<file path="config.mk">
export PLATFORM = ihp-sg13g2
export DESIGN_NAME = mem_b_arbiter
export DESIGN_NICKNAME = d
export VERILOG_FILES = /design/src/rtl/mem_b_arbiter.sv
export SDC_FILE = /design/constraint.sdc
export NUM_CORES = 1
export LEC_CHECK = 0
export ABC_AREA = 1
export BUFFER_PORTS_ARGS = -buffer_cell sg13g2_buf_2
export CAP_MARGIN = 20
export CORE_AREA = 24 24 87 90
export DETAILED_ROUTE_END_ITERATION = 16
export DIE_AREA = 0 0 111 114
export PLACE_DENSITY = 0.55
export SLEW_MARGIN = 25
export SYNTH_ARGS = -nofsm -noshare
export SYNTH_HDL_FRONTEND = slang
export SYNTH_SLANG_ARGS = --single-unit
</file>
<file path="constraint.sdc">
create_clock -name clk -period 0.9 [get_ports clk]
set_clock_uncertainty 0.2 [all_clocks]
set_input_delay 0.18 -clock clk [delete_from_list [all_inputs] [get_ports clk]]
set_output_delay 0.18 -clock clk [all_outputs]
set_load 0.05 [all_outputs]
</file>
<file path="src/rtl/mem_b_arbiter.sv">
// -----------------------------------------------------------------------------
// mem_b_arbiter
//
// Shares data port B of the dual-port memory between two requesters:
//   requester 0 : CPU data path (fixed priority)
//   requester 1 : debug / loader master (may lock the port for bursts)
//
// Grants are single-beat and combinational in the request cycle: a granted
// write is captured by the memory on the edge closing the grant cycle, and a
// granted read returns one cycle later, tagged to its owner via rvalid0/1.
//
// Optional feature (compile-time macro):
//   ARB_STARVE_EN  - starvation guard. Requester 1 is force-granted on its
//                    (MAX_WAIT+1)-th consecutive refused cycle, overriding
//                    requester 0. Undefined: strict CPU priority and no wait
//                    counter is built.
//
// Parameters:
//   AW        address width
//   DW        data width
//   MAX_WAIT  refused cycles tolerated for requester 1 (guard only, >= 1)
//
// Ports:
//   clk                  clock, all state on rising edge
//   rst                  synchronous active-high reset
//   req0/req1            request valid per requester
//   we0/we1              write (1) / read (0) per requester
//   addr0/addr1          address per requester
//   wdata0/wdata1        write data per requester
//   lock1                requester 1 holds the port while asserted with req1
//   gnt0/gnt1            combinational grant, beat completes this cycle
//   rvalid0/rvalid1      read data valid for the given owner
//   rdata                shared read data, qualified by rvalid0/rvalid1
//   addr_b/we_b/write_data_b  memory port B request
//   data_out_b           memory port B read data (valid cycle after address)
// -----------------------------------------------------------------------------
module mem_b_arbiter #(
  parameter int AW       = 8,
  parameter int DW       = 8,
  parameter int MAX_WAIT = 4
) (
  input  logic          clk,
  input  logic          rst,
  input  logic          req0,
  input  logic          req1,
  input  logic          we0,
  input  logic          we1,
  input  logic [AW-1:0] addr0,
  input  logic [AW-1:0] addr1,
  input  logic [DW-1:0] wdata0,
  input  logic [DW-1:0] wdata1,
  input  logic          lock1,
  output logic          gnt0,
  output logic          gnt1,
  output logic          rvalid0,
  output logic          rvalid1,
  output logic [DW-1:0] rdata,
  output logic [AW-1:0] addr_b,
  output logic          we_b,
  output logic [DW-1:0] write_data_b,
  input  logic [DW-1:0] data_out_b
);

  logic       gnt0_s;
  logic       gnt1_s;
  logic       starve_s;
  logic       owner_lock_r;
  logic [1:0] rd_pend_r;   // one-hot read-owner tag: bit0 = req0, bit1 = req1

  // A zero MAX_WAIT would make the guard fire on every cycle req1 is high.
  if (MAX_WAIT < 1) begin : g_bad_max_wait
    $error("mem_b_arbiter: MAX_WAIT must be at least 1");
  end

`ifdef ARB_STARVE_EN
  localparam int WCW = $clog2(MAX_WAIT + 1);

  logic [WCW-1:0] wait_cnt_r;

  // Guard fires once requester 1 has been refused MAX_WAIT cycles in a row.
  assign starve_s = req1 & (wait_cnt_r == WCW'(MAX_WAIT));

  // Consecutive-refusal counter for requester 1, saturating at MAX_WAIT.
  always_ff @(posedge clk) begin
    if (rst) begin
      wait_cnt_r <= {WCW{1'b0}};
    end else if (gnt1_s || !req1) begin
      wait_cnt_r <= {WCW{1'b0}};
    end else if (wait_cnt_r != WCW'(MAX_WAIT)) begin
      wait_cnt_r <= wait_cnt_r + WCW'(1);
    end else begin
      wait_cnt_r <= wait_cnt_r;
    end
  end
`else
  assign starve_s = 1'b0;
`endif

  // Priority arbitration: reset, held lock, starvation guard, CPU, requester 1.
  always_comb begin
    gnt0_s = 1'b0;
    gnt1_s = 1'b0;
    if (rst) begin
      gnt0_s = 1'b0;
      gnt1_s = 1'b0;
    end else if (owner_lock_r && req1) begin
      gnt1_s = 1'b1;
    end else if (starve_s) begin
      gnt1_s = 1'b1;
    end else if (req0) begin
      gnt0_s = 1'b1;
    end else if (req1) begin
      gnt1_s = 1'b1;
    end else begin
      gnt0_s = 1'b0;
      gnt1_s = 1'b0;
    end
  end

  // Port B mux: follow requester 1 only when it holds the grant.
  always_comb begin
    addr_b       = addr0;
    write_data_b = wdata0;
    if (gnt1_s) begin
      addr_b       = addr1;
      write_data_b = wdata1;
    end else begin
      addr_b       = addr0;
      write_data_b = wdata0;
    end
    // Write strobe is qualified by the grant so it never fires unowned.
    we_b = (gnt0_s & we0) | (gnt1_s & we1);
  end

  // Burst lock and read-owner tag.
  always_ff @(posedge clk) begin
    if (rst) begin
      owner_lock_r <= 1'b0;
      rd_pend_r    <= 2'b00;
    end else begin
      rd_pend_r <= {gnt1_s & ~we1, gnt0_s & ~we0};
      if (gnt1_s && lock1) begin
        owner_lock_r <= 1'b1;
      end else if (!req1 || !lock1) begin
        owner_lock_r <= 1'b0;
      end else begin
        owner_lock_r <= owner_lock_r;
      end
    end
  end

  assign gnt0 = gnt0_s;
  assign gnt1 = gnt1_s;

  // Read return. A reset arriving while a read is outstanding suppresses the
  // pending rvalid immediately rather than letting it leak out for a cycle.
  // rdata passes the memory's registered output through only while valid.
  always_comb begin
    rvalid0 = rd_pend_r[0] & ~rst;
    rvalid1 = rd_pend_r[1] & ~rst;
    if ((rd_pend_r[0] | rd_pend_r[1]) && !rst) begin
      rdata = data_out_b;
    end else begin
      rdata = {DW{1'b0}};
    end
  end

endmodule

</file>
==> results of run 1 <==
## tightest hold or removal path: cells and delay by family
family / cells / cell delay (ps)
buf+inv: 2 / 120
simple gates: 1 / 30
## power by group through the flow
stage / Clock, W / Combinational (W) / Sequential (W)
after global routing: 0.000122 / 0.000549 / 0.000187
after floorplan: 0 / 0.000222 / 0.000188
after global placement: 0 / 0.000378 / 0.000188
final: 0.000107 / 0.000525 / 0.000187
after CTS: 0.000110 / 0.000516 / 0.000187
after detailed placement: 0 / 0.000384 / 0.000188
## synth_stat cells, drive strengths merged
cell type	count
nand3	18
buf	3
dfrbpq	3
nand2	37
inv	5
nor2	5
nor2b	11
tiehi	1
## final timing paths
path / startpoint / slack (ps) / depth (start not counted) / end
max: owner_lock_r / -290 / 7 / addr_b[0]
min: we1 / 30 / 3 / rd_pend_r[1]
max reg2reg: owner_lock_r / -170 / 8 / rd_pend_r[1]
min reg2reg: owner_lock_r / 280 / 5 / rd_pend_r[0]
## cells by family (layout without fill, tap and decap cells)
| group | after synthesis | after routing | share of synthesized area, % |
|---|---|---|---|
| other cells | 1 | 3 | 0.920 |
| simple gates | 71 | 71 | 73.3 |
| flops | 3 | 3 | 18.6 |
| buf+inv | 8 | 111 | 7.13 |
## stage by stage
stage	power (W)	utilization, %
global placement	0.000566	47.1
floorplan	0.000410	-
detailed placement	0.000572	47.1
finish	0.000819	62.5
global route	0.000859	62.5
CTS	0.000813	61.5
## metal layers
| layer | routed length, um | GRT usage (%) | share of wire (%) |
|---|---|---|---|
| Metal2 | 2570 | 12.8 | 53 |
| Metal3 | 2240 | 8.53 | 46 |
| Metal4 | 9 | 0 | 0.19 |
| Metal5 | 0 | 0 | 0 |
## registers in the layout (all words and copies together) (netlist names)
signal and flops:
owner_lock_r 1, rd_pend_r 2
## repair_timing
item,in CTS,in global routing
gates resized for setup,71,4
pin swaps,4,0
endpoints found under the setup margin,31,31
endpoints found under the hold margin,1,0
hold buffers,1,0
setup buffers,2,2
## final cells by class
class / instances / area share, %
repair buffers: 102 / 58.0
multi-input cells: 71 / 31.5
flip-flops and latches: 3 / 6.25
inverters: 5 / 1.91
clock buffers: 3 / 1.14
tie cells: 3 / 0.915
clock inverters: 1 / 0.229
==> flow_summary.ini, run 1 <==
[layout]
fin_cells = 188
nets = 236
syn2layout_area_growth_pct = 201
layout_commonest_cell = buf_2
fin_area_sq_um = 2380
drive_gt1_share_pct = 76.6
layout_common_cells = buf_2, nand2_2, buf_8
regArea_sq_um = 149
multi_input_area_sq_um = 749
n_antenna_cell = 0
fillerInstances = 216

[setup_path]
cp_num_buf_inv = 3
max_stage_delay_ps = 190
cp_top_family = simple AND/OR/NAND/NOR gates
worstPathMaxFanout = 8
worstPathCellList = inv_2 > nand2_2 > nand2_2 > buf_8 > nand2_2 > nand2_2 > buf_8
cp_slowest_cell = dfrbpq_2
cpMostUsedCell = nand2_2
worst_ep_arrival_time_ps = 810
start_kind = register
worstSetupPathType = reg2out
endpoint_kind = output port
required_ps = 520

[logic_synthesis]
syn_area_per_cell_sq_um = 9.51
syn_inst = 83
synthTopCellsByArea = nand2_1, nand3_1, dfrbpq_1, nor2b_1, nor2_1
syn-cell-area_sq_um = 789
ys_seq_area_share_pct = 18.6
synth_top_cell_area_share_pct = 32.2
yosys_warnings = 1
yosysTopAreaCell = nand2_1
ys_ff_latch = 3
ys_types = 11

[clock_tree]
cts_buffer_depth = 2
insertion_delay_ps = 130
cts_sinks = 3
clkTransAtPathRegs_ps = 30
cts_buffers = 3
cts_root_buf = buf_2
cts_tree = done
cts_htree_levels = 1

[timing]
fin_ws_ps = -292
whs_ps = 29.6
fmax_ghz = 0.839
finalMaxSlewViolations = 0
setup-tns-final_ps = -7220
setup_violations = 31
max-slew-margin-rel_pct = 96.0
rsz0062_at_grt = true
period_needed_ps = 1190
final_hold_viol_count = 0
drv_fanout = 0
worst_pin_slew_ps = 99.4
post-route-period-util_pct = 132

[power_and_ir_drop]
p_per_area_nw_per_um2 = 344
ir_drop_mv = 1.68
p_seq_share_pct = 22.9
p_int_w = 0.000522
p_clk_share_pct = 13.1
comb_power_share_pct = 64.1
p_leak_nw = 120
p_sw_share_pct = 36.2
switching_power_w = 0.000297

[die]
taps = 0
fp-row-count = 16
die_area_sq_um = 12700
die_w_um = 111
core_sq_um = 3800
io_pins = 76
die_y_um = 114
initial_core_util_pct = 20.8

[detailed_routing]
drc = 0
via_count = 843
wl_mm = 4.81
avgViaCountPerCell = 4.48
dr.pass1.iters = 4
ant_nets = 0
wl_per_cell_um = 25.6
initialDrtViolationCount = 35

[grt]
grt_pass1_vias = 938
grt_antenna_before_repair = 0
gr-total-overflow = 0
grt_max_degree = 9
grt.total_usage_pct = 5.20
grt_pass1_wl_mm = 6.97

[place]
dp.cells = 179
place_ws_ps = -316
hpwl_mm = 4.05
routabilityCongestion = 0.618
place_area_sq_um = 1790
io_buffers = 75

[job]
drv_cap = 0

[status]
status = finished, violations left
violations = setup timing

[worst_hold_path]
min_path_type = in2reg
(Power assumes the default switching activity.)
==> inputs of run 2 (changes only) <==
Settings changed: PLACE_DENSITY 0.55 to default, PLACE_DENSITY_LB_ADDON from default to 0.2.
==> run 2 against run 1 <==
Effect of this change: the run still ends with setup timing unresolved; worst setup slack better by 16 ps; routed wire length is 2.6% higher; die area is the same; cell count decreased by 2.1%; sequential share of layout area shrank 0.10 points; sequential power about the same; sequential cell count unchanged; non-clock buffer count decreased by 4.
==> flow_summary.ini, run 2 (synthesis gave the netlist of run 1 again) <==
[status]
status = finished, violations left
violations = setup timing

[die]
io_pins = 76
die_y_um = 114
core_sq_um = 3800
fp-row-count = 16
initial_core_util_pct = 20.8
taps = 0
die_w_um = 111
die_area_sq_um = 12700

[job]
drv_cap = 0

[worst_hold_path]
min_path_type = in2reg

[power_and_ir_drop]
p_leak_nw = 119
p_per_area_nw_per_um2 = 345
ir_drop_mv = 1.91

[timing]
setup_violations = 30
period_needed_ps = 1180
fin_ws_ps = -277
max-slew-margin-rel_pct = 96.2
fmax_ghz = 0.850
final_hold_viol_count = 0
post-route-period-util_pct = 131
drv_fanout = 0
rsz0062_at_grt = true
worst_pin_slew_ps = 95.0
whs_ps = 23.2
finalMaxSlewViolations = 0

[detailed_routing]
route.metal4.wl_um = 18
drc = 0
top_layer = Metal4
dr.pass1.iters = 4
wl_mm = 4.94
wl_per_cell_um = 26.8
initialDrtViolationCount = 53
wl_metal2_mm = 2.66
avgViaCountPerCell = 4.54
via_count = 836
wl_metal3_mm = 2.26
ant_nets = 0

[layout]
nets = 232
layout_common_cells = buf_2, nand2_2, buf_8
n_antenna_cell = 0
reg_top3 = rd_pend_r (2), owner_lock_r (1)
layout_commonest_cell = buf_2
fillerInstances = 208
fin_cells = 184
syn2layout_area_growth_pct = 206
multi_input_area_sq_um = 753
largest_reg_flops = 2
regArea_sq_um = 149
fin_util_pct = 63.6
fin_area_sq_um = 2420
drive_gt1_share_pct = 79.9
regMostFlops = rd_pend_r

[setup_path]
cp_num_buf_inv = 3
worst_ep_arrival_time_ps = 800
worstPathCellList = inv_2 > nand2_2 > nand2_2 > buf_8 > nand2_2 > nand2_2 > buf_8
required_ps = 520
worstPathMaxFanout = 8
worstSetupPathType = reg2out
max_stage_delay_ps = 190
cp_slowest_cell = dfrbpq_2
endpoint_kind = output port
cp_top_family = buffers and inverters
cpMostUsedCell = nand2_2
start_kind = register

[clock_tree]
cts_htree_levels = 1
insertion_delay_ps = 140
cts_sinks = 3
cts_tree = done
cts_buffer_depth = 2
clkTransAtPathRegs_ps = 30
cts_root_buf = buf_2
cts_buffers = 3

[grt]
grt_pass1_wl_mm = 7.08
grt_antenna_before_repair = 0
grt_max_degree = 9
grt_pass1_vias = 932
grt.total_usage_pct = 5.37
gr-total-overflow = 0

[place]
routabilityCongestion = 0.611
place_ws_ps = -383
hpwl_mm = 3.92
dp.cells = 174
io_buffers = 75
place_area_sq_um = 1760
run 2: changes by cell type in the layout (fill, tap and decap cells not counted), sizes merged:
cell / change
buf: -5
dlygate4sd3: +1
run 2: area by class of cell:
cell class / instances / area share [%]
clock buffers: 3 / 1.13
inverters: 5 / 2.33
multi-input cells: 71 / 31.1
flip-flops and latches: 3 / 6.15
repair buffers: 98 / 58.1
tie cells: 3 / 0.900
clock inverters: 1 / 0.225
run 2: timing repair:
| item | in CTS | in global routing |
|---|---|---|
| pin swaps | 5 | 3 |
| endpoints found under the hold margin | 2 | 0 |
| cloned | 0 | 0 |
| setup endpoints to repair | 29 | 32 |
| gates resized for setup | 81 | 5 |
| hold buffers | 2 | 0 |
| setup buffers | 5 | 1 |
run 2: per-layer routing:
metal,track usage [%],vias up
Metal1,-,459
Metal2,13.7,367
Metal5,0,-
Metal4,0,0
Metal3,8.53,10
run 2: final timing paths:
check                       to    startpoint  slack [ps]  cells past startpoint
setup reg to reg  owner_lock_r  owner_lock_r           0                      6
setup / recovery     addr_b[4]  owner_lock_r        -280                      7
hold / removal    rd_pend_r[1]           we1          20                      3
hold reg to reg   rd_pend_r[0]  owner_lock_r         350                      6
run 2: power breakdown:
part / internal, W / switching [W] / total (W)
Sequential: 0.000186 / 0.000000772 / 0.000187
Clock: 0.0000684 / 0.0000486 / 0.000117
Combinational: 0.000273 / 0.000258 / 0.000531
run 2: through the flow:
step / total power (W) / TNS (ps)
2_1_floorplan: 0.000410 / -6250
3_3_place_gp: 0.000561 / -8860
3_5_place_dp: 0.000566 / -9370
4_1_cts: 0.000830 / -7110
5_1_grt: 0.000879 / -8760
6_report: 0.000835 / -6720
run 2: tightest hold or removal path, stage by stage:
cell and delay [ps]:
buf_2 60, buf_1 70, nor2_2 30
==> inputs of run 3 (changes only) <==
Settings changed: ABC_AREA 1 to default, PLACE_DENSITY_LB_ADDON 0.2 to default.
==> run 3 against run 2 <==
Effect of this change: the run still ends with setup timing unresolved; combinational power decreased by 14%; first-iteration DRC count shrank 42%; maximum frequency fell by 6.5%; critical path depth decreased by 2; register-to-register slack got worse by 20 ps; design area down 14%; routed wire length is 9.8% lower; clock power about the same; die area did not move; critical path type unchanged.
==> flow_summary.ini, run 3 <==
[setup_path]
rr_worst_depth = 5
cpMostUsedCell = buf_8
cp.depth = 5
cp_top_family = buffers and inverters
cp_slowest_cell = dfrbpq_2
worstPathMaxFanout = 8
endpoint_kind = output port
cp_num_buf_inv = 2
worst_ep_arrival_time_ps = 880
worstPathCellList = nor2b_2 > nor2_2 > buf_8 > mux2_2 > buf_8
start_kind = register
worstSetupPathType = reg2out
required_ps = 520
max_stage_delay_ps = 190

[timing]
setup_violations = 30
finalMaxSlewViolations = 0
fmax_ghz = 0.794
final_hold_viol_count = 0
post-route-period-util_pct = 140
drv_fanout = 0
period_needed_ps = 1260
fin_ws_ps = -359
rsz0062_at_grt = true
worst_pin_slew_ps = 139
whs_ps = 9.40
max-slew-margin-rel_pct = 94.5

[layout]
syn2layout_area_growth_pct = 176
drive_gt1_share_pct = 83.8
layout_commonest_cell = buf_2
nets = 190
n_antenna_cell = 0
regMostFlops = rd_pend_r
layout_common_cells = buf_2, buf_8, mux2_2
reg_top3 = rd_pend_r (2), owner_lock_r (1)
fillerInstances = 207
largest_reg_flops = 2

[clock_tree]
insertion_delay_ps = 140
clkTransAtPathRegs_ps = 30
cts_root_buf = buf_2
cts_tree = done
cts_sinks = 3
cts_htree_levels = 1
cts_buffers = 3
cts_buffer_depth = 2

[grt]
grt_pass1_vias = 704
grt_max_degree = 9
gr-total-overflow = 0
grt_pass1_wl_mm = 6.18
grt_antenna_before_repair = 0
grt.total_usage_pct = 4.81

[die]
die_y_um = 114
die_w_um = 111
initial_core_util_pct = 19.8
core_sq_um = 3800
io_pins = 76
die_area_sq_um = 12700
taps = 0
fp-row-count = 16

[logic_synthesis]
syn-cell-area_sq_um = 751
syn_area_per_cell_sq_um = 16.3
synth_top_cell_area_share_pct = 21.3
ys.flop_type = dfrbpq_1
ys_seq_area_share_pct = 19.6
yosys_warnings = 1
synth_mux_area_share_pct = 40.6
yosysTopAreaCell = mux2_2
synth-compound-area-share_pct = 1.21
syn_inst = 46
synthSimpleGateAreaFrac_pct = 28.5
ys_ff_latch = 3
ys_types = 17
synthTopCellsByArea = mux2_2, dfrbpq_1, mux2_1, and2_1, buf_16
synth_comb_area_leader = multiplexers
synth_xor_xnor_area_share_pct = 0
synth_most_common_cell = and2_1
synth_common_cells = and2_1, mux2_1, mux2_2

[detailed_routing]
via_count = 635
ant_nets = 0
wl_per_cell_um = 31.3
drc = 0
initialDrtViolationCount = 31
wl_mm = 4.45
avgViaCountPerCell = 4.47
dr.pass1.iters = 4

[power_and_ir_drop]
p_leak_nw = 138
ir_drop_mv = 5.88
power_w = 0.000760
p_per_area_nw_per_um2 = 367

[place]
hpwl_mm = 3.75
place_ws_ps = -406
io_buffers = 75
routabilityCongestion = 0.626

[status]
status = finished, violations left
violations = setup timing

[worst_hold_path]
min_path_type = in2reg
hold_path_depth = 3

[job]
drv_cap = 0
run 3: cell types whose count changed after synthesis, sizes merged, moves of 2 or more:
cell,change
nand2,-35
nand3,-17
mux2,+16
and2,+9
nor2b,-8
inv,-5
nor3,+2
run 3: path summary, 6_finish.rpt:
kind,start,to,slack (ps)
max reg2reg,owner_lock_r,owner_lock_r,-20
min,req1,rd_pend_r[1],9
min reg2reg,owner_lock_r,rd_pend_r[1],280
max,owner_lock_r,addr_b[6],-360
run 3: worst min-delay path, cell delays in order:
cell and delay, ps:
buf_2 70, nand2b_2 40, nor3_1 30
run 3: stage by stage:
step / setup TNS [ps] / util [%] / cell area, sq um / instances
final: -8110 / 54.5 / 2070 / 142
after global routing: -9490 / 54.5 / 2070 / 142
after CTS: -8390 / 54.5 / 2070 / 142
after detailed placement: -9770 / 40.8 / 1550 / 134
after global placement: -9230 / 40.8 / 1550 / 134
after floorplan: -3350 / - / 815 / 48
run 3: cell type report:
type / instances / area (sq um) / share of cell area [%]
clock buffer: 3 / 27.2 / 1.31
timing repair buffer: 92 / 1270 / 61.4
clock inverter: 1 / 5.44 / 0.262
sequential: 3 / 151 / 7.26
multi-input combinational: 40 / 595 / 28.7
tie: 3 / 21.8 / 1.05
run 3: repair_timing:
item / in CTS / in global routing
cloned: 0 / 0
hold buffers: 1 / 0
pin swaps: 14 / 8
endpoints found under the hold margin: 1 / 0
gates resized for setup: 66 / 0
setup endpoints to repair: 30 / 31
setup buffers: 6 / 0
run 3: cells by family (layout without fill, tap and decap cells):
logic type | count (synthesis) | count (layout)
and+or+nand+nor | 23 | 23
muxes | 16 | 16
DFF | 3 | 3
buffers and inverters | 2 | 96
other | 1 | 3
AOI/OAI and AO/OA | 1 | 1
run 3: routing by layer:
metal   vias up  routed length (um)  track usage [%]
Metal3       14                2080             7.53
Metal5        -                   0                0
Metal2      272                2240             12.0
Metal1      349                   -                -
Metal4        0                 122            0.309
run 3: power breakdown:
part / internal (W) / switching [W] / total (W)
Sequential: 0.000187 / 0.00000164 / 0.000188
Clock: 0.0000684 / 0.0000473 / 0.000116
Combinational: 0.000251 / 0.000206 / 0.000457
Total: 0.000506 / 0.000255 / 0.000760
